`src/rtl/stream_mem_writer.sv`:
```
// Packs an 8-bit stream into little-endian 32-bit words and writes them to an on-chip memory.
// Optional running checksum of issued writes: define STREAM_MEM_WRITER_CSUM_EN.
module stream_mem_writer #(
  parameter int DEPTH  = 5120,
  parameter int ADDR_W = 13
) (
  input  logic              clk,
  input  logic              reset,
  input  logic              start,
  input  logic              abort,
  input  logic [ADDR_W-1:0] base_addr,
  input  logic [14:0]       length_bytes,
  input  logic [7:0]        in_data,
  input  logic              in_valid,
  output logic              in_ready,
  input  logic              mem_clken,
  output logic [ADDR_W-1:0] address,
  output logic [3:0]        byteenable,
  output logic              chipselect,
  output logic              write,
  output logic [31:0]       writedata,
  output logic              busy,
  output logic              done,
  output logic              err,
  output logic [31:0]       csum
);

  typedef enum logic [1:0] {IDLE, FILL, WRITE, DONE} state_t;

  state_t            state_q;
  logic [ADDR_W-1:0] addr_q;
  logic [14:0]       rem_q;
  logic [1:0]        cnt_q;
  logic [31:0]       buf_q;
  logic [31:0]       wd_q;
  logic [3:0]        be_q;
  logic              in_ready_q, cs_q, write_q, busy_q, done_q, err_q;

  logic [31:0]       word_d;
  logic [3:0]        be_d;
  logic [ADDR_W-1:0] addr_inc;
  logic              last_byte, bad_base, issue, start_ok;

  always_comb begin
    word_d = buf_q;
    word_d[{cnt_q, 3'b000} +: 8] = in_data;
    case (cnt_q)
      2'd0:    be_d = 4'b0001;
      2'd1:    be_d = 4'b0011;
      2'd2:    be_d = 4'b0111;
      default: be_d = 4'b1111;
    endcase
    addr_inc  = (addr_q == ADDR_W'(DEPTH - 1)) ? '0 : addr_q + 1'b1;
    last_byte = (cnt_q == 2'd3) || (rem_q == 15'd1);
    bad_base  = 32'(base_addr) >= 32'(DEPTH);
    // A write presented while mem_clken is high is taken, even if abort arrives with it.
    issue     = (state_q == WRITE) && mem_clken;
    start_ok  = (state_q == IDLE) && start && !bad_base;
  end

  always_ff @(posedge clk) begin
    if (reset) begin
      state_q    <= IDLE;
      addr_q     <= '0;
      rem_q      <= '0;
      cnt_q      <= '0;
      buf_q      <= '0;
      wd_q       <= '0;
      be_q       <= '0;
      in_ready_q <= 1'b0;
      cs_q       <= 1'b0;
      write_q    <= 1'b0;
      busy_q     <= 1'b0;
      done_q     <= 1'b0;
      err_q      <= 1'b0;
    end else begin
      done_q <= 1'b0;
      err_q  <= 1'b0;
      if (abort && state_q != IDLE) begin
        state_q    <= IDLE;
        rem_q      <= '0;
        cnt_q      <= '0;
        buf_q      <= '0;
        wd_q       <= '0;
        be_q       <= '0;
        in_ready_q <= 1'b0;
        cs_q       <= 1'b0;
        write_q    <= 1'b0;
        busy_q     <= 1'b0;
        if (issue) addr_q <= addr_inc;
      end else begin
        case (state_q)
          IDLE: begin
            if (start) begin
              if (bad_base) begin
                err_q <= 1'b1;
              end else begin
                addr_q <= base_addr;
                rem_q  <= length_bytes;
                cnt_q  <= '0;
                buf_q  <= '0;
                busy_q <= 1'b1;
                if (length_bytes == 15'd0) begin
                  state_q <= DONE;
                  done_q  <= 1'b1;
                end else begin
                  state_q    <= FILL;
                  in_ready_q <= 1'b1;
                end
              end
            end
          end
          FILL: begin
            if (in_valid && in_ready_q) begin
              rem_q <= rem_q - 15'd1;
              if (last_byte) begin
                state_q    <= WRITE;
                in_ready_q <= 1'b0;
                cs_q       <= 1'b1;
                write_q    <= 1'b1;
                wd_q       <= word_d;
                be_q       <= be_d;
                buf_q      <= '0;
                cnt_q      <= '0;
              end else begin
                buf_q <= word_d;
                cnt_q <= cnt_q + 2'd1;
              end
            end
          end
          WRITE: begin
            if (mem_clken) begin
              cs_q    <= 1'b0;
              write_q <= 1'b0;
              wd_q    <= '0;
              be_q    <= '0;
              addr_q  <= addr_inc;
              if (rem_q == 15'd0) begin
                state_q <= DONE;
                done_q  <= 1'b1;
              end else begin
                state_q    <= FILL;
                in_ready_q <= 1'b1;
              end
            end
          end
          DONE: begin
            state_q <= IDLE;
            busy_q  <= 1'b0;
          end
          default: state_q <= IDLE;
        endcase
      end
    end
  end

`ifdef STREAM_MEM_WRITER_CSUM_EN
  logic [31:0] csum_q;
  always_ff @(posedge clk) begin
    if (reset)         csum_q <= '0;
    else if (start_ok) csum_q <= '0;
    else if (issue)    csum_q <= csum_q + wd_q;
  end
  assign csum = csum_q;
`else
  logic unused_csum;
  assign unused_csum = start_ok;
  assign csum = 32'd0;
`endif

  assign in_ready   = in_ready_q;
  assign address    = addr_q;
  assign byteenable = be_q;
  assign chipselect = cs_q;
  assign write      = write_q;
  assign writedata  = wd_q;
  assign busy       = busy_q;
  assign done       = done_q;
  assign err        = err_q;

endmodule

```
`config.mk`:
```
export PLATFORM = ihp-sg13g2
export DESIGN_NAME = stream_mem_writer
export DESIGN_NICKNAME = d
export VERILOG_FILES = /design/src/rtl/stream_mem_writer.sv
export SDC_FILE = /design/constraint.sdc
export NUM_CORES = 1
export LEC_CHECK = 0
export BUFFER_PORTS_ARGS = -buffer_cell sg13g2_buf_2
export CAP_MARGIN = 0
export CORE_MARGIN = 17
export CORE_UTILIZATION = 55
export DETAILED_ROUTE_END_ITERATION = 7
export PLACE_DENSITY = 0.85
export SLEW_MARGIN = 0
export SYNTH_ARGS = -nofsm -noshare
export SYNTH_HDL_FRONTEND = slang
export SYNTH_SLANG_ARGS = --single-unit
```
`constraint.sdc`:
```
create_clock -name clk -period 1.45 [get_ports clk]
set_input_delay 0.0725 -clock clk [delete_from_list [all_inputs] [get_ports clk]]
set_output_delay 0.0725 -clock clk [all_outputs]
set_load 0.005 [all_outputs]
```
`ihp-sg13g2_excerpts/config.mk`:
```
# Some lines of ihp-sg13g2/config.mk
# The design's config.mk overrides what is set with ?=.
export DONT_USE_CELLS += \
sg13g2_lgcp_1 \
sg13g2_sighold \
sg13g2_slgcp_1 \
sg13g2_dfrbp_2
export IO_PLACER_V ?= Metal2
export IO_PLACER_H ?= Metal3
export MIN_ROUTING_LAYER    ?= Metal2
export MAX_ROUTING_LAYER    ?= Metal5
```
`ihp-sg13g2_excerpts/tech.lef`:
```
# Some lines of ihp-sg13g2/lef/sg13g2_tech.lef
LAYER Metal1
  TYPE ROUTING ;
  DIRECTION HORIZONTAL ;
  PITCH 0.42 ;
  WIDTH 0.16 ;
END Metal1
LAYER Metal2
  TYPE ROUTING ;
  DIRECTION VERTICAL ;
  PITCH 0.48 ;
  WIDTH 0.20 ;
END Metal2
LAYER Metal3
  TYPE ROUTING ;
  DIRECTION HORIZONTAL ;
  PITCH 0.42 ;
  WIDTH 0.20 ;
END Metal3
LAYER Metal4
  TYPE ROUTING ;
  DIRECTION VERTICAL ;
  PITCH 0.48 ;
  WIDTH 0.20 ;
END Metal4
LAYER Metal5
  TYPE ROUTING ;
  DIRECTION HORIZONTAL ;
  PITCH 0.42 ;
  WIDTH 0.20 ;
END Metal5
# Some lines of ihp-sg13g2/lef/sg13g2_stdcell.lef
SITE CoreSite
  CLASS CORE ;
  SIZE 0.48 BY 3.78 ;
END CoreSite
```
`ihp-sg13g2_excerpts/setRC.tcl`:
```
# Some lines of ihp-sg13g2/setRC.tcl
# Resistance in kohm and capacitance in pF, per um of wire. Final timing uses extracted values instead.
set_layer_rc -layer Metal2 -resistance 2.53519E-03 -capacitance 1.69121E-04
set_layer_rc -layer Metal3 -resistance 1.54329E-03 -capacitance 1.82832E-04
set_layer_rc -layer Metal4 -resistance 6.31424E-04 -capacitance 1.66454E-04
set_layer_rc -layer Metal5 -resistance 6.84051E-04 -capacitance 8.57431E-05
set_wire_rc -signal -resistance 2.07259E-03 -capacitance 1.73072E-04
set_wire_rc -clock -resistance 2.48603E-03 -capacitance 1.44812E-04
```
`ihp-sg13g2_excerpts/cells.lib`:
```
/* An excerpt, not the whole library; the values are those that the flow read. It holds, for a
   selection of cell families, the type with the most total area after synthesis of the first run.
   It also covers part of the worst setup path after synthesis of the first run. Some of that path's
   arcs have their delay table, with only the index points near the path's slews and loads. Of an
   arc's conditions, only those that set its delay on the path are kept. Further tables are
   examples, with their first few index points only. Everything else is left out. */
/* ihp-sg13g2/lib/sg13g2_stdcell_typ_1p20V_25C.lib */
library (sg13g2_stdcell_typ_1p20V_25C) {
  delay_model : table_lookup;
  capacitive_load_unit (1,pf);
  leakage_power_unit : "1pW";
  time_unit : "1ns";
  voltage_unit : "1V";
  nom_temperature : 25;
  nom_voltage : 1.2;
  operating_conditions (sg13g2_stdcell_typ_1p20V_25C) {
    process : 1;
    temperature : 25;
    voltage : 1.2;
  }
  power_lut_template (POWER_7x7ds1) {
    variable_1 : input_transition_time;
    variable_2 : total_output_net_capacitance;
  }
  lu_table_template (TIMING_DELAY_7x7ds1) {
    variable_1 : input_net_transition;
    variable_2 : total_output_net_capacitance;
  }
  power_lut_template (passive_POWER_7x1ds1) {
    variable_1 : input_transition_time;
  }
  cell (sg13g2_a21o_1) {
    area : 12.7008;
    pin (X) {
      direction : "output";
      function : "((A1*A2)+B1)";
      timing () {
        related_pin : "A2";
        timing_sense : positive_unate;
        timing_type : combinational;
        when : "!B1";
        cell_rise (TIMING_DELAY_7x7ds1) {
          index_1 ("0.0966, 0.174");
          index_2 ("0.001, 0.0234");
          values ( \
            "0.117911, 0.188922", \
            "0.142171, 0.214277" \
          );
        }
      }
    }
    pin (A1) {
      direction : "input";
      capacitance : 0.00271758;
      rise_capacitance : 0.00270998;
      fall_capacitance : 0.00272519;
    }
    pin (A2) {
      direction : "input";
      capacitance : 0.00280734;
      rise_capacitance : 0.00285139;
      fall_capacitance : 0.00276328;
    }
    pin (B1) {
      direction : "input";
      capacitance : 0.00263163;
      rise_capacitance : 0.00269596;
      fall_capacitance : 0.00256731;
    }
  }
  cell (sg13g2_buf_1) {
    area : 7.2576;
    cell_leakage_power : 110.317;
    pin (X) {
      direction : "output";
      function : "A";
    }
    pin (A) {
      direction : "input";
      capacitance : 0.00226339;
      rise_capacitance : 0.00229273;
      fall_capacitance : 0.00223405;
    }
  }
  cell (sg13g2_buf_8) {
    area : 23.5872;
    pin (X) {
      direction : "output";
      function : "A";
      timing () {
        related_pin : "A";
        timing_sense : positive_unate;
        timing_type : combinational;
        cell_rise (TIMING_DELAY_7x7ds1) {
          index_1 ("0.0186, 0.0966");
          index_2 ("0.001, 0.1872, 0.312");
          values ( \
            "0.0558704, 0.128711, 0.172578", \
            "0.0936785, 0.167695, 0.211413" \
          );
        }
      }
    }
    pin (A) {
      direction : "input";
      capacitance : 0.00856578;
      rise_capacitance : 0.00870885;
      fall_capacitance : 0.00842272;
    }
  }
  cell (sg13g2_dfrbpq_1) {
    area : 48.9888;
    cell_leakage_power : 510.516;
    pin (Q) {
      direction : "output";
      function : "IQ";
      timing () {
        related_pin : "CLK";
        timing_sense : non_unate;
        timing_type : rising_edge;
        cell_fall (TIMING_DELAY_7x7ds1) {
          index_1 ("0.0186, 0.0966");
          index_2 ("0.001, 0.0234");
          values ( \
            "0.154285, 0.209118", \
            "0.191894, 0.246853" \
          );
        }
      }
    }
    pin (CLK) {
      direction : "input";
      capacitance : 0.00276968;
      rise_capacitance : 0.00296935;
      fall_capacitance : 0.00253673;
      internal_power () {
        rise_power (passive_POWER_7x1ds1) {
          index_1 ("0.0186, 0.0966");
          values ( \
            "0.0110468, 0.0106605" \
          );
        }
      }
    }
    pin (D) {
      direction : "input";
      capacitance : 0.00141962;
      rise_capacitance : 0.00140953;
      fall_capacitance : 0.00142972;
    }
    pin (RESET_B) {
      direction : "input";
      capacitance : 0.00508666;
      rise_capacitance : 0.00509659;
      fall_capacitance : 0.00507838;
    }
    ff (IQ,IQN) {
      clear : "RESET_B'";
      clocked_on : "CLK";
      next_state : "D";
    }
  }
  cell (sg13g2_nand3_1) {
    area : 9.072;
    cell_leakage_power : 87.1848;
    pin (Y) {
      direction : "output";
      function : "!(A*B*C)";
    }
    pin (A) {
      direction : "input";
      capacitance : 0.00287977;
      rise_capacitance : 0.00291574;
      fall_capacitance : 0.0028438;
    }
    pin (B) {
      direction : "input";
      capacitance : 0.00300949;
      rise_capacitance : 0.00311491;
      fall_capacitance : 0.00290407;
    }
    pin (C) {
      direction : "input";
      capacitance : 0.00297917;
      rise_capacitance : 0.00310025;
      fall_capacitance : 0.00285809;
    }
  }
  cell (sg13g2_nand4_1) {
    area : 10.8864;
    pin (Y) {
      direction : "output";
      function : "!(A*B*C*D)";
      timing () {
        related_pin : "D";
        timing_sense : negative_unate;
        timing_type : combinational;
        cell_fall (TIMING_DELAY_7x7ds1) {
          index_1 ("0.174, 0.3294");
          index_2 ("0.001, 0.0234");
          values ( \
            "0.1265, 0.313436", \
            "0.15249, 0.354015" \
          );
        }
      }
    }
    pin (A) {
      direction : "input";
      capacitance : 0.00287103;
      rise_capacitance : 0.00290247;
      fall_capacitance : 0.00283958;
    }
    pin (B) {
      direction : "input";
      capacitance : 0.00301034;
      rise_capacitance : 0.00310698;
      fall_capacitance : 0.00291369;
    }
    pin (C) {
      direction : "input";
      capacitance : 0.00302907;
      rise_capacitance : 0.00313842;
      fall_capacitance : 0.00291972;
    }
    pin (D) {
      direction : "input";
      capacitance : 0.00299934;
      rise_capacitance : 0.00312127;
      fall_capacitance : 0.00287742;
    }
  }
  cell (sg13g2_nor4_2) {
    area : 21.7728;
    pin (Y) {
      direction : "output";
      function : "!(A+B+C+D)";
      timing () {
        related_pin : "A";
        timing_sense : negative_unate;
        timing_type : combinational;
        cell_rise (TIMING_DELAY_7x7ds1) {
          index_1 ("0.0186, 0.0966, 0.174");
          index_2 ("0.001, 0.0468, 0.078");
          values ( \
            "0.111204, 0.386114, 0.570494", \
            "0.13666, 0.41212, 0.597162", \
            "0.153314, 0.431654, 0.616906" \
          );
        }
      }
    }
    pin (A) {
      direction : "input";
      capacitance : 0.00575888;
      rise_capacitance : 0.00569235;
      fall_capacitance : 0.0058254;
    }
    pin (B) {
      direction : "input";
      capacitance : 0.00571716;
      rise_capacitance : 0.00569981;
      fall_capacitance : 0.0057345;
    }
    pin (C) {
      direction : "input";
      capacitance : 0.00567206;
      rise_capacitance : 0.00570015;
      fall_capacitance : 0.00564397;
    }
    pin (D) {
      direction : "input";
      capacitance : 0.00553397;
      rise_capacitance : 0.00571868;
      fall_capacitance : 0.00534926;
    }
  }
  cell (sg13g2_o21ai_1) {
    area : 9.072;
    cell_leakage_power : 126.64;
    pin (Y) {
      direction : "output";
      function : "!((A1+A2)*B1)";
      timing () {
        related_pin : "A2";
        timing_sense : negative_unate;
        timing_type : combinational;
        cell_rise (TIMING_DELAY_7x7ds1) {
          index_1 ("0.0966, 0.174, 0.3294, 0.6408");
          index_2 ("0.001, 0.0234");
          values ( \
            "0.0878974, 0.251992", \
            "0.108542, 0.286795", \
            "0.138326, 0.351492", \
            "0.182284, 0.454787" \
          );
        }
      }
      internal_power () {
        related_pin : "B1";
        rise_power (POWER_7x7ds1) {
          index_1 ("0.0186, 0.0966");
          index_2 ("0.001, 0.0234, 0.039");
          values ( \
            "0.00172614, 0.00224959, 0.00224182", \
            "0.00156982, 0.00200902, 0.00204874" \
          );
        }
      }
    }
    pin (A1) {
      direction : "input";
      capacitance : 0.00337155;
      rise_capacitance : 0.00346418;
      fall_capacitance : 0.00327892;
    }
    pin (A2) {
      direction : "input";
      capacitance : 0.0033406;
      rise_capacitance : 0.00352754;
      fall_capacitance : 0.00315366;
    }
    pin (B1) {
      direction : "input";
      capacitance : 0.00320963;
      rise_capacitance : 0.00329962;
      fall_capacitance : 0.00311964;
    }
  }
}
```
# The excerpt's cells in the synthesized netlist of the first run
# synth_cell_usage
cell_type	count	area_um2
dfrbpq_1	104	5094.8
o21ai_1	138	1251.9
nand3_1	71	644.1
buf_1	87	631.4
buf_8	8	188.7
a21o_1	10	127.0
nand4_1	7	76.2
nor4_2	3	65.3
other types (21)	318	2657.8
all cells	746	10737.3

# Worst setup path after synthesis of the first run, arc by arc
# Ideal clock, no wire load.
# synth_launch
path_type	register -> register
launch_clock_arrival_ns	0.0000
# synth_path_arcs
cell_type	pins	edge_in_out	input_transition_ns	fanout	load_pF	arc_delay_ns	out_arrival_ns
dfrbpq_1	CLK -> Q	rise -> fall	0.0000	1	0.0084	0.1635	0.1635
buf_8	A -> X	fall -> fall	0.0358	6	0.0216	0.0785	0.2420
nor4_2	A -> Y	fall -> rise	0.0243	6	0.0172	0.2104	0.4524
nand4_1	D -> Y	rise -> fall	0.2054	4	0.0122	0.2263	0.6787
o21ai_1	A2 -> Y	fall -> rise	0.1756	2	0.0067	0.1544	0.8331
a21o_1	A2 -> X	rise -> rise	0.1236	1	0.0087	0.1509	0.9841
buf_8	A -> X	rise -> rise	0.0515	8	0.0438	0.0887	1.0727
buf_8	A -> X	rise -> rise	0.0364	10	0.0353	0.0779	1.1507
o21ai_1	A2 -> Y	rise -> fall	0.0317	1	0.0014	0.0451	1.1957
# synth_path_end
arrival_time_ns	1.1957
required_time_ns	1.3287
slack_ns	0.1329

==> results of run 1 <==
[logic make-up after synthesis]
logic type / Yosys count
other: 2
DFF: 104
AOI/OAI and AO/OA: 208
and+or+nand+nor: 248
buffers and inverters: 175
muxes: 9
[repair_timing]
| item | CTS | global route |
|---|---|---|
| pin swaps | 1 | 9 |
| resized for setup | 1 | 27 |
| hold buffers | 4 | 1 |
| setup buffers | 1 | 7 |
| endpoints found under the setup margin | 13 | 65 |
| endpoints found under the hold margin | 4 | 1 |
[critical path: cells and delay by family (launching register included)]
kind                   cells  cell delay (ps)
DFF                        1              190
AOI/OAI and AO/OA          2              220
buffers and inverters      3              370
and+or+nand+nor            3              490
[through the flow]
| step | setup TNS [ps] | cells | setup slack (ps) |
|---|---|---|---|
| floorplan | 0 | 880 | 132.9 |
| global placement | 0 | 950 | 59.77 |
| detailed placement | -11.56 | 951 | -5.043 |
| CTS | 0 | 981 | 7.481 |
| global route | -137.2 | 987 | -19.07 |
| finish | 0 | 987 | 63.97 |
[routing by layer]
| metal | up-vias | GRT usage (%) |
|---|---|---|
| Metal1 | 2909 | - |
| Metal4 | 0 | 0.1947 |
| Metal2 | 2384 | 25.74 |
| Metal3 | 169 | 13.92 |
| Metal5 | - | 0 |
[registers in the layout, summed over array words and instances, names as in the netlist]
name        count
state_q         2
rem_q          15
err             1
busy            1
address        13
buf_q          32
in_ready        1
done            1
cnt_q           2
writedata      32
byteenable      4
[layout make-up]
| class | instances | area, um2 | share of cell area (%) |
|---|---|---|---|
| clock buffers | 17 | 749.3 | 5.609 |
| multi-input cells | 465 | 4405 | 32.98 |
| clock inverters | 8 | 43.55 | 0.3260 |
| flip-flops and latches | 104 | 5098 | 38.16 |
| tie cells | 136 | 987.0 | 7.388 |
| inverters | 74 | 402.8 | 3.015 |
| repair buffers | 183 | 1673 | 12.52 |
[cell usage in the layout, fill, tap and decap left out, drive strengths merged]
cell type	count
a221oi	6
o21ai	138
tielo	32
and3	2
dlygate4sd3	5
mux2	9
nand2	55
and2	32
dfrbpq	104
buf	195
a21o	10
tiehi	104
nor2	22
nand3b	2
or2	4
nand3	71
inv	82
a21oi	46
nor4	12
nand4	7
or3	1
nor2b	12
nor3	22
nand2b	3
and4	3
a22oi	8
[power breakdown]
group          total [mW]  internal, mW  switching (mW)
clock network        2.49          1.67           0.823
logic               0.749         0.268           0.481
registers            4.03          3.98          0.0487
total                7.27          5.92            1.35
[final timing paths]
kind	depth (start not counted)	end	startpoint	slack, ps
hold / removal	3	buf_q[14]	in_data[6]	10
setup / recovery	8	writedata[29]	rem_q[2]	60
hold reg to reg	1	buf_q[30]	buf_q[30]	270
setup reg to reg	8	writedata[29]	rem_q[2]	60
==> results.toml, run 1 <==
[setup_path]
crit_fanout = 8
slowest_delay_ps = 220
crit_required_ps = 1620
crit_path_end_kind = "register"
cp-start-kind = "register"
path_class = "register to register"
crit_arrival_ps = 1550
cp_slowest_cell = "nor4_2"
crit_path_cell_trace = "nor4_2 -> nand4_1 -> o21ai_1 -> buf_2 -> buf_4 -> buf_4 -> nand3_1 -> o21ai_1"

[sta]
finalHoldViolCount = 0
max_freq_ghz = 0.7215
fin_skew_ps = 15.57
fin_crit_ps = 1386
worst_slew_pin_slew_ps = 384.2
slew_violations = 0
fin_crit_sh_pct = 95.59
finalSetupViolCount = 0
relSlewSlack_pct = 84.68
drv_fanout = 1
hold_ws_ps = 10.79

[drt]
wl_metal3_um = 8974
wl_metal2_um = 12160
route.vias.total = 5462
drt_iter0_markers = 378
ant_nets = 0
drc_errors = 0
metal4WireLength_um = 973
wl_um = 22110
highest_layer = "Metal4"
viasPerCell = 5.534
avgRoutedWirePerCell_um = 22.40
firstDrtPassIters = 4

[floorplan]
well_tap_count = 0
ios = 129
die_h_um = 173.7
die_w_um = 173.7
core_area_um2 = 18940
die_area_um2 = 30180
start_util_pct = 56.69
core.rowCount = 36

[yosys]
synth_comb_area_leader = "simple AND/OR/NAND/NOR gates"
synth-xor-area-share_pct = 0
ys_top_cells_by_count = "o21ai_1, dfrbpq_1, buf_1"
avgSynthCellArea_um2 = 14.39
synth_top_flop_cell = "dfrbpq_1"
synth_top_cell_by_area = "dfrbpq_1"
synth.distinct_cells = 29
netlist.area_leader.share_pct = 47.45
synth_area_leaders = "dfrbpq_1, o21ai_1, nand3_1"
yosysSeqAreaShare_pct = 47.45
ys_ff_latch = 104
syn_inst = 746
syn-cell-area_um2 = 10740
synth_mux_area_share_pct = 1.521
yosys_warnings = 1
yosysMostFrequentCell = "o21ai_1"
synth_compound_area_share_pct = 18.35
synthSimpleGateAreaFrac_pct = 20.60

[global_routing]
grt_overflow = 0
grt_pass1_vias = 5448
grt_max_degree = 17
grt_pass1_wl_um = 34070
antenna_found_initial = 0
track_usage_pct = 9.591

[clock_tree]
clk_path_buf_depth = 2
clock_latency_ps = 300
root_buffer = "buf_8"
clk_pin_slew_ps = 30
clock_sinks = 104
cts_made_buffers = 17
tritoncts = "built"
cts_max_level = 4

[finish]
syn_to_final_growth_pct = 24.42
finalNetCount = 1023
drive_gt1_share_pct = 15.30
n_antenna_cell = 0
fill_cells = 968
finalInstanceArea_um2 = 13360
fin_util_pct = 70.53

[placed_design]
gp_congestion = 0.5087
dpl_cell_area_um2 = 12320
dp_hpwl_um = 16910
numPortBuffers = 96

[power]
leakage_nw = 417.9
p_per_area_nw_per_um2 = 544.3
vdd_drop_max_v = 0.02469
p_total_mw = 7.272

[worst_hold_path]
hold_class = "input pin to register"

[outcome]
status = "complete, but fails checks"
violations = "fanout limit"

[job]
max-cap-violations = 0
Power figures use the tool's default switching activity.
==> run 2: changes to the inputs <==
--- a/config.mk
+++ b/config.mk
@@ -5,12 +5,13 @@
 export SDC_FILE = /design/constraint.sdc
 export NUM_CORES = 1
 export LEC_CHECK = 0
+export ABC_AREA = 1
 export BUFFER_PORTS_ARGS = -buffer_cell sg13g2_buf_2
 export CAP_MARGIN = 0
 export CORE_MARGIN = 17
 export CORE_UTILIZATION = 55
 export DETAILED_ROUTE_END_ITERATION = 7
-export PLACE_DENSITY = 0.85
+export PLACE_DENSITY = 0.86
 export SLEW_MARGIN = 0
 export SYNTH_ARGS = -nofsm -noshare
 export SYNTH_HDL_FRONTEND = slang
==> run 2 against run 1 <==
Against the previous run:
- flip-flop and latch count unchanged
- total power up 2.5%
- hold slack better by 15 ps
- fmax down 4.9%
- non-clock buffer count up 7
- global-route usage up 0.66 points
- sequential share of layout area up 2.8 points
- worst setup slack worse by 72 ps
- clock power down 38%
- the flow finishes with violations (fanout limit, setup timing)
- critical path depth unchanged
- sequential power up 9.4%
- via count down 3.6%
==> results.toml, run 2 <==
[drt]
drt_iter0_markers = 376
wl_um = 21620
ant_nets = 0
avgRoutedWirePerCell_um = 22.95
drc_errors = 0
viasPerCell = 5.589
firstDrtPassIters = 4
route.vias.total = 5265

[finish]
mostFrequentLayoutCells = "buf_2, tiehi, dfrbpq_1"
fin_cells = 942
fill_cells = 805
finalInstanceArea_um2 = 12440
final_common_cell = "buf_2"
syn_to_final_growth_pct = 26.81
finalNetCount = 978
drive_gt1_share_pct = 15.82
n_antenna_cell = 0

[placed_design]
numPortBuffers = 96
place_ws_ps = -22.02
post-place-cells = 891
gp_congestion = 0.5104
dp_hpwl_um = 16770
dpl_cell_area_um2 = 11570

[clock_tree]
cts_max_level = 4
cts_made_buffers = 17
root_buffer = "buf_4"
clk_pin_slew_ps = 40
tritoncts = "built"
clk_path_buf_depth = 2
clock_sinks = 104
clock_latency_ps = 340

[global_routing]
grt_overflow = 0
antenna_found_initial = 0
grt_pass1_wl_um = 33440
track_usage_pct = 10.25
grt_max_degree = 17
grt_pass1_vias = 5124

[yosys]
ys_top_cells_by_count = "nor2_1, dfrbpq_1, nand2_1"
synth_comb_area_leader = "simple AND/OR/NAND/NOR gates"
synth-xor-area-share_pct = 0
synth.distinct_cells = 27
syn-cell-area_um2 = 9812
avgSynthCellArea_um2 = 14.67
synth_compound_area_share_pct = 16.34
syn_inst = 669
ys_ff_latch = 104
synth_top_flop_cell = "dfrbpq_1"
synth_area_leaders = "dfrbpq_1, nor2_1, nand2_1"
netlist.area_leader.share_pct = 51.93
yosysSeqAreaShare_pct = 51.93
synth_mux_area_share_pct = 0
synth_top_cell_by_area = "dfrbpq_1"
yosys_warnings = 1
yosysMostFrequentCell = "nor2_1"
synthSimpleGateAreaFrac_pct = 22.25

[sta]
setup_tns_ps = -7.678
drv_fanout = 1
finalHoldViolCount = 0
relSlewSlack_pct = 90.32
fin_crit_ps = 1458
worst_slack_ps = -7.678
worst_slew_pin_slew_ps = 242.7
fin_crit_sh_pct = 100.5
fin_skew_ps = 6.725
slew_violations = 0
grt_setup_unrepaired = "yes"
finalSetupViolCount = 1
max_freq_ghz = 0.6860

[setup_path]
crit_path_cell_trace = "nand3_1 -> nor3_2 -> nand4_1 -> nor3_2 -> nand3_1 -> nand2_1 -> nand3_1 -> a21oi_2"
crit_required_ps = 1670
crit_path_end_kind = "register"
cp_top_family = "simple AND/OR/NAND/NOR gates"
cp-start-kind = "register"
crit_arrival_ps = 1670
cp_slowest_cell = "dfrbpq_1"
cp_num_buf_inv = 0
crit_fanout = 5
slowest_delay_ps = 240
path_class = "register to register"
crit_path_frequent_cell = "nand3_1"

[floorplan]
well_tap_count = 0
ios = 129
core.rowCount = 34
die_w_um = 167.6
core_area_um2 = 17090
die_h_um = 167.6
start_util_pct = 57.42
die_area_um2 = 28080

[power]
vdd_drop_max_v = 0.008432
p_per_area_nw_per_um2 = 598.9
leakage_nw = 358.9
p_total_mw = 7.452

[job]
max-cap-violations = 0

[outcome]
violations = "fanout limit, setup timing"
status = "complete, but fails checks"

[worst_hold_path]
hold_class = "input pin to register"
[run 2: cell count changes after synthesis, sizes merged, moves of 10 or more]
| cell | delta |
|---|---|
| nand2 | +32 |
| a22oi | +18 |
| nand3 | -58 |
| inv | -25 |
| a21oi | +15 |
| nor3 | +10 |
| buf | -25 |
| o21ai | -77 |
| nor2 | +85 |
| and2 | -29 |
[run 2: area by class of cell]
cell class	instances	area [um2]	area share, %
clock buffers	17	391.9	3.150
clock inverters	8	43.55	0.3500
inverters	49	268.5	2.158
multi-input cells	438	3823	30.72
flip-flops and latches	104	5098	40.97
tie cells	136	987.0	7.932
repair buffers	190	1831	14.71
[run 2: where the power goes]
group | total (mW) | internal, mW | switching (mW)
Clock | 1.55 | 0.849 | 0.703
Combinational | 1.49 | 0.540 | 0.952
Sequential | 4.41 | 4.27 | 0.139
[run 2: worst reg2reg max path: stages (launching register included)]
cell      delay [ps]
dfrbpq_1         240
nand3_1          150
nor3_2           170
nand4_1          240
nor3_2           190
nand3_1          130
nand2_1           60
nand3_1           90
a21oi_2           70
[run 2: through the flow]
| stage | utilization (%) | hold WS [ps] |
|---|---|---|
| 2_1_floorplan | - | 162.1 |
| 3_5_place_dp | 67.71 | 227.1 |
| 4_1_cts | 72.23 | 9.373 |
| 3_3_place_gp | 67.71 | 221.4 |
| 5_1_grt | 72.82 | 3.815 |
| 6_report | 72.82 | 25.44 |
[run 2: logic make-up (layout without fill, tap and decap cells)]
family	Yosys count	after routing
AND/OR/NAND/NOR	275	275
buffers and inverters	125	264
AO/OA/AOI/OAI	163	163
other	2	136
flip-flops	104	104
[run 2: layer usage]
layer | vias up | track usage, % | wire (um)
Metal1 | 2681 | - | -
Metal2 | 2396 | 27.44 | 11760
Metal3 | 186 | 14.79 | 8776
Metal4 | 2 | 0.3242 | 1058
Metal5 | - | 0 | 17
[run 2: final timing paths]
check                           slack (ps)       startpoint  depth (start not counted)     endpoint
worst max-delay path                    -8       address[1]                          8  address[12]
worst min-delay path                    30  length_bytes[1]                          3     rem_q[1]
worst max register to register          -8       address[1]                          8  address[12]
worst min register to register         280        buf_q[27]                          1    buf_q[27]
[run 2: what timing repair did]
item	4_1_cts	5_1_grt
setup buffers	0	7
pin swaps	0	10
gates resized for setup	7	17
hold buffers	19	0
hold endpoints to repair	18	0
endpoints found under the setup margin	30	73
==> run 3: changes to the inputs <==
--- a/config.mk
+++ b/config.mk
@@ -8,7 +8,6 @@
 export ABC_AREA = 1
 export BUFFER_PORTS_ARGS = -buffer_cell sg13g2_buf_2
 export CAP_MARGIN = 0
-export CORE_MARGIN = 17
 export CORE_UTILIZATION = 55
 export DETAILED_ROUTE_END_ITERATION = 7
 export PLACE_DENSITY = 0.86
==> run 3 against run 2 <==
Against the previous run:
- the flow finishes with violations (fanout limit)
- clock power hardly changed
- clock-buffer cell count unchanged
- wire length increased by 2.3%
- final area is 1.2% higher
- sequential share of layout area is 0.47 points lower
- fmax increased by 3.8%
- sequential power is essentially flat
- non-clock buffer count up 6
- via count is 0.66% higher
- critical path type unchanged
- global-route usage increased by 0.11 points
- final cell count is 0.64% higher
==> results.toml, run 3 (synthesis results as in run 2) <==
[clock_tree]
clk_path_buf_depth = 2
root_buffer = "buf_4"
tritoncts = "built"
cts_made_buffers = 17
clock_sinks = 104
cts_max_level = 4
clock_latency_ps = 340
clk_pin_slew_ps = 40

[sta]
fin_crit_ps = 1405
relSlewSlack_pct = 91.03
max_freq_ghz = 0.7119
grt_setup_unrepaired = "yes"
finalSetupViolCount = 0
finalHoldViolCount = 0
hold_ws_ps = 14.64
worst_slew_pin_slew_ps = 225.0
drv_fanout = 1
worst_slack_ps = 45.21
fin_crit_sh_pct = 96.88
slew_violations = 0
fin_skew_ps = 5.978

[global_routing]
track_usage_pct = 10.35
grt_pass1_wl_um = 34090
grt_pass1_vias = 5210
antenna_found_initial = 0
grt_overflow = 0
grt_max_degree = 17

[setup_path]
crit_path_end_kind = "register"
path_class = "register to register"
crit_required_ps = 1650
startpoint = "address[1]"
crit_arrival_ps = 1600
crit_fanout = 4
r2r-start = "address[1]"
cp-start-kind = "register"

[drt]
ant_nets = 0
drc_errors = 0
wl_um = 22110
avgRoutedWirePerCell_um = 23.32
route.vias.total = 5300
firstDrtPassIters = 5
viasPerCell = 5.591
drt_iter0_markers = 439

[outcome]
status = "complete, but fails checks"
violations = "fanout limit"

[placed_design]
place_ws_ps = -69.95
gp_congestion = 0.5091
numPortBuffers = 96
dp_hpwl_um = 16890

[power]
vdd_drop_max_v = 0.01116
p_per_area_nw_per_um2 = 595.0
leakage_nw = 358.5

[worst_hold_path]
hold_class = "input pin to register"
min_from = "length_bytes[7]"

[floorplan]
die_h_um = 168.6
well_tap_count = 0
start_util_pct = 57.42
core_area_um2 = 17090
ios = 129
die_w_um = 168.6
die_area_um2 = 28420
core.rowCount = 34

[finish]
n_antenna_cell = 0
drive_gt1_share_pct = 16.46
finalNetCount = 984
syn_to_final_growth_pct = 28.38
mostFrequentLayoutCells = "tiehi, buf_2, dfrbpq_1"

[job]
max-cap-violations = 0
[run 3: cell types whose count changed in the layout (fill, tap and decap cells not counted), sizes merged]
cell         before  now
dlygate4sd3      19   21
buf             188  192
[run 3: path summary, 6_finish.rpt]
check	endpoint	slack (ps)	depth (start not counted)
worst max-delay path	address[9]	50	8
worst min-delay path	rem_q[7]	10	3
worst max register to register	address[9]	50	8
worst min register to register	buf_q[31]	280	1
[run 3: power by group]
part           switching [mW]  total (mW)  internal, mW
clock                   0.700        1.55         0.850
sequential              0.138        4.41          4.27
combinational           0.971        1.54         0.567
total                    1.81        7.50          5.69
[run 3: area by class of cell]
class,instances,area (um2)
fill,764,4491
timing repair buffer,196,1967
tie,136,987.0
clock inverter,8,43.55
multi-input combinational,438,3837
inverter,49,268.5
clock buffer,17,391.9
sequential,104,5102
[run 3: metrics by stage]
stage          util, %  TNS (ps)  cells  area (um2)  power, mW
5_1_grt          73.72    -374.3    948       12600      7.812
3_3_place_gp     68.03         0    892       11620      5.734
6_report         73.72         0    948       12600      7.496
3_5_place_dp     68.03    -775.2    892       11620      5.812
2_1_floorplan        -         0    803       10780      5.356
4_1_cts          72.63         0    938       12410      7.390
[run 3: repair_timing]
item                                   in CTS  in global routing
setup buffers                               0                 10
setup endpoints to repair                  21                 74
resized for setup                           3                 27
hold buffers                               21                  0
pin swaps                                   0                 11
endpoints found under the hold margin      19                  0
[run 3: critical path, stage by stage (launching register included)]
cell	delay, ps
dfrbpq_2	210
nand3_1	140
nor3_2	150
nand4_1	250
buf_1	120
buf_1	100
nor2_1	90
o21ai_1	80
a221oi_1	130
[run 3: metal layers]
metal | wire, um | vias to the layer above | track usage, %
Metal1 | - | 2696 | -
Metal5 | 31 | - | 0
Metal4 | 1229 | 4 | 0.5942
Metal3 | 9032 | 201 | 14.77
Metal2 | 11820 | 2399 | 27.62
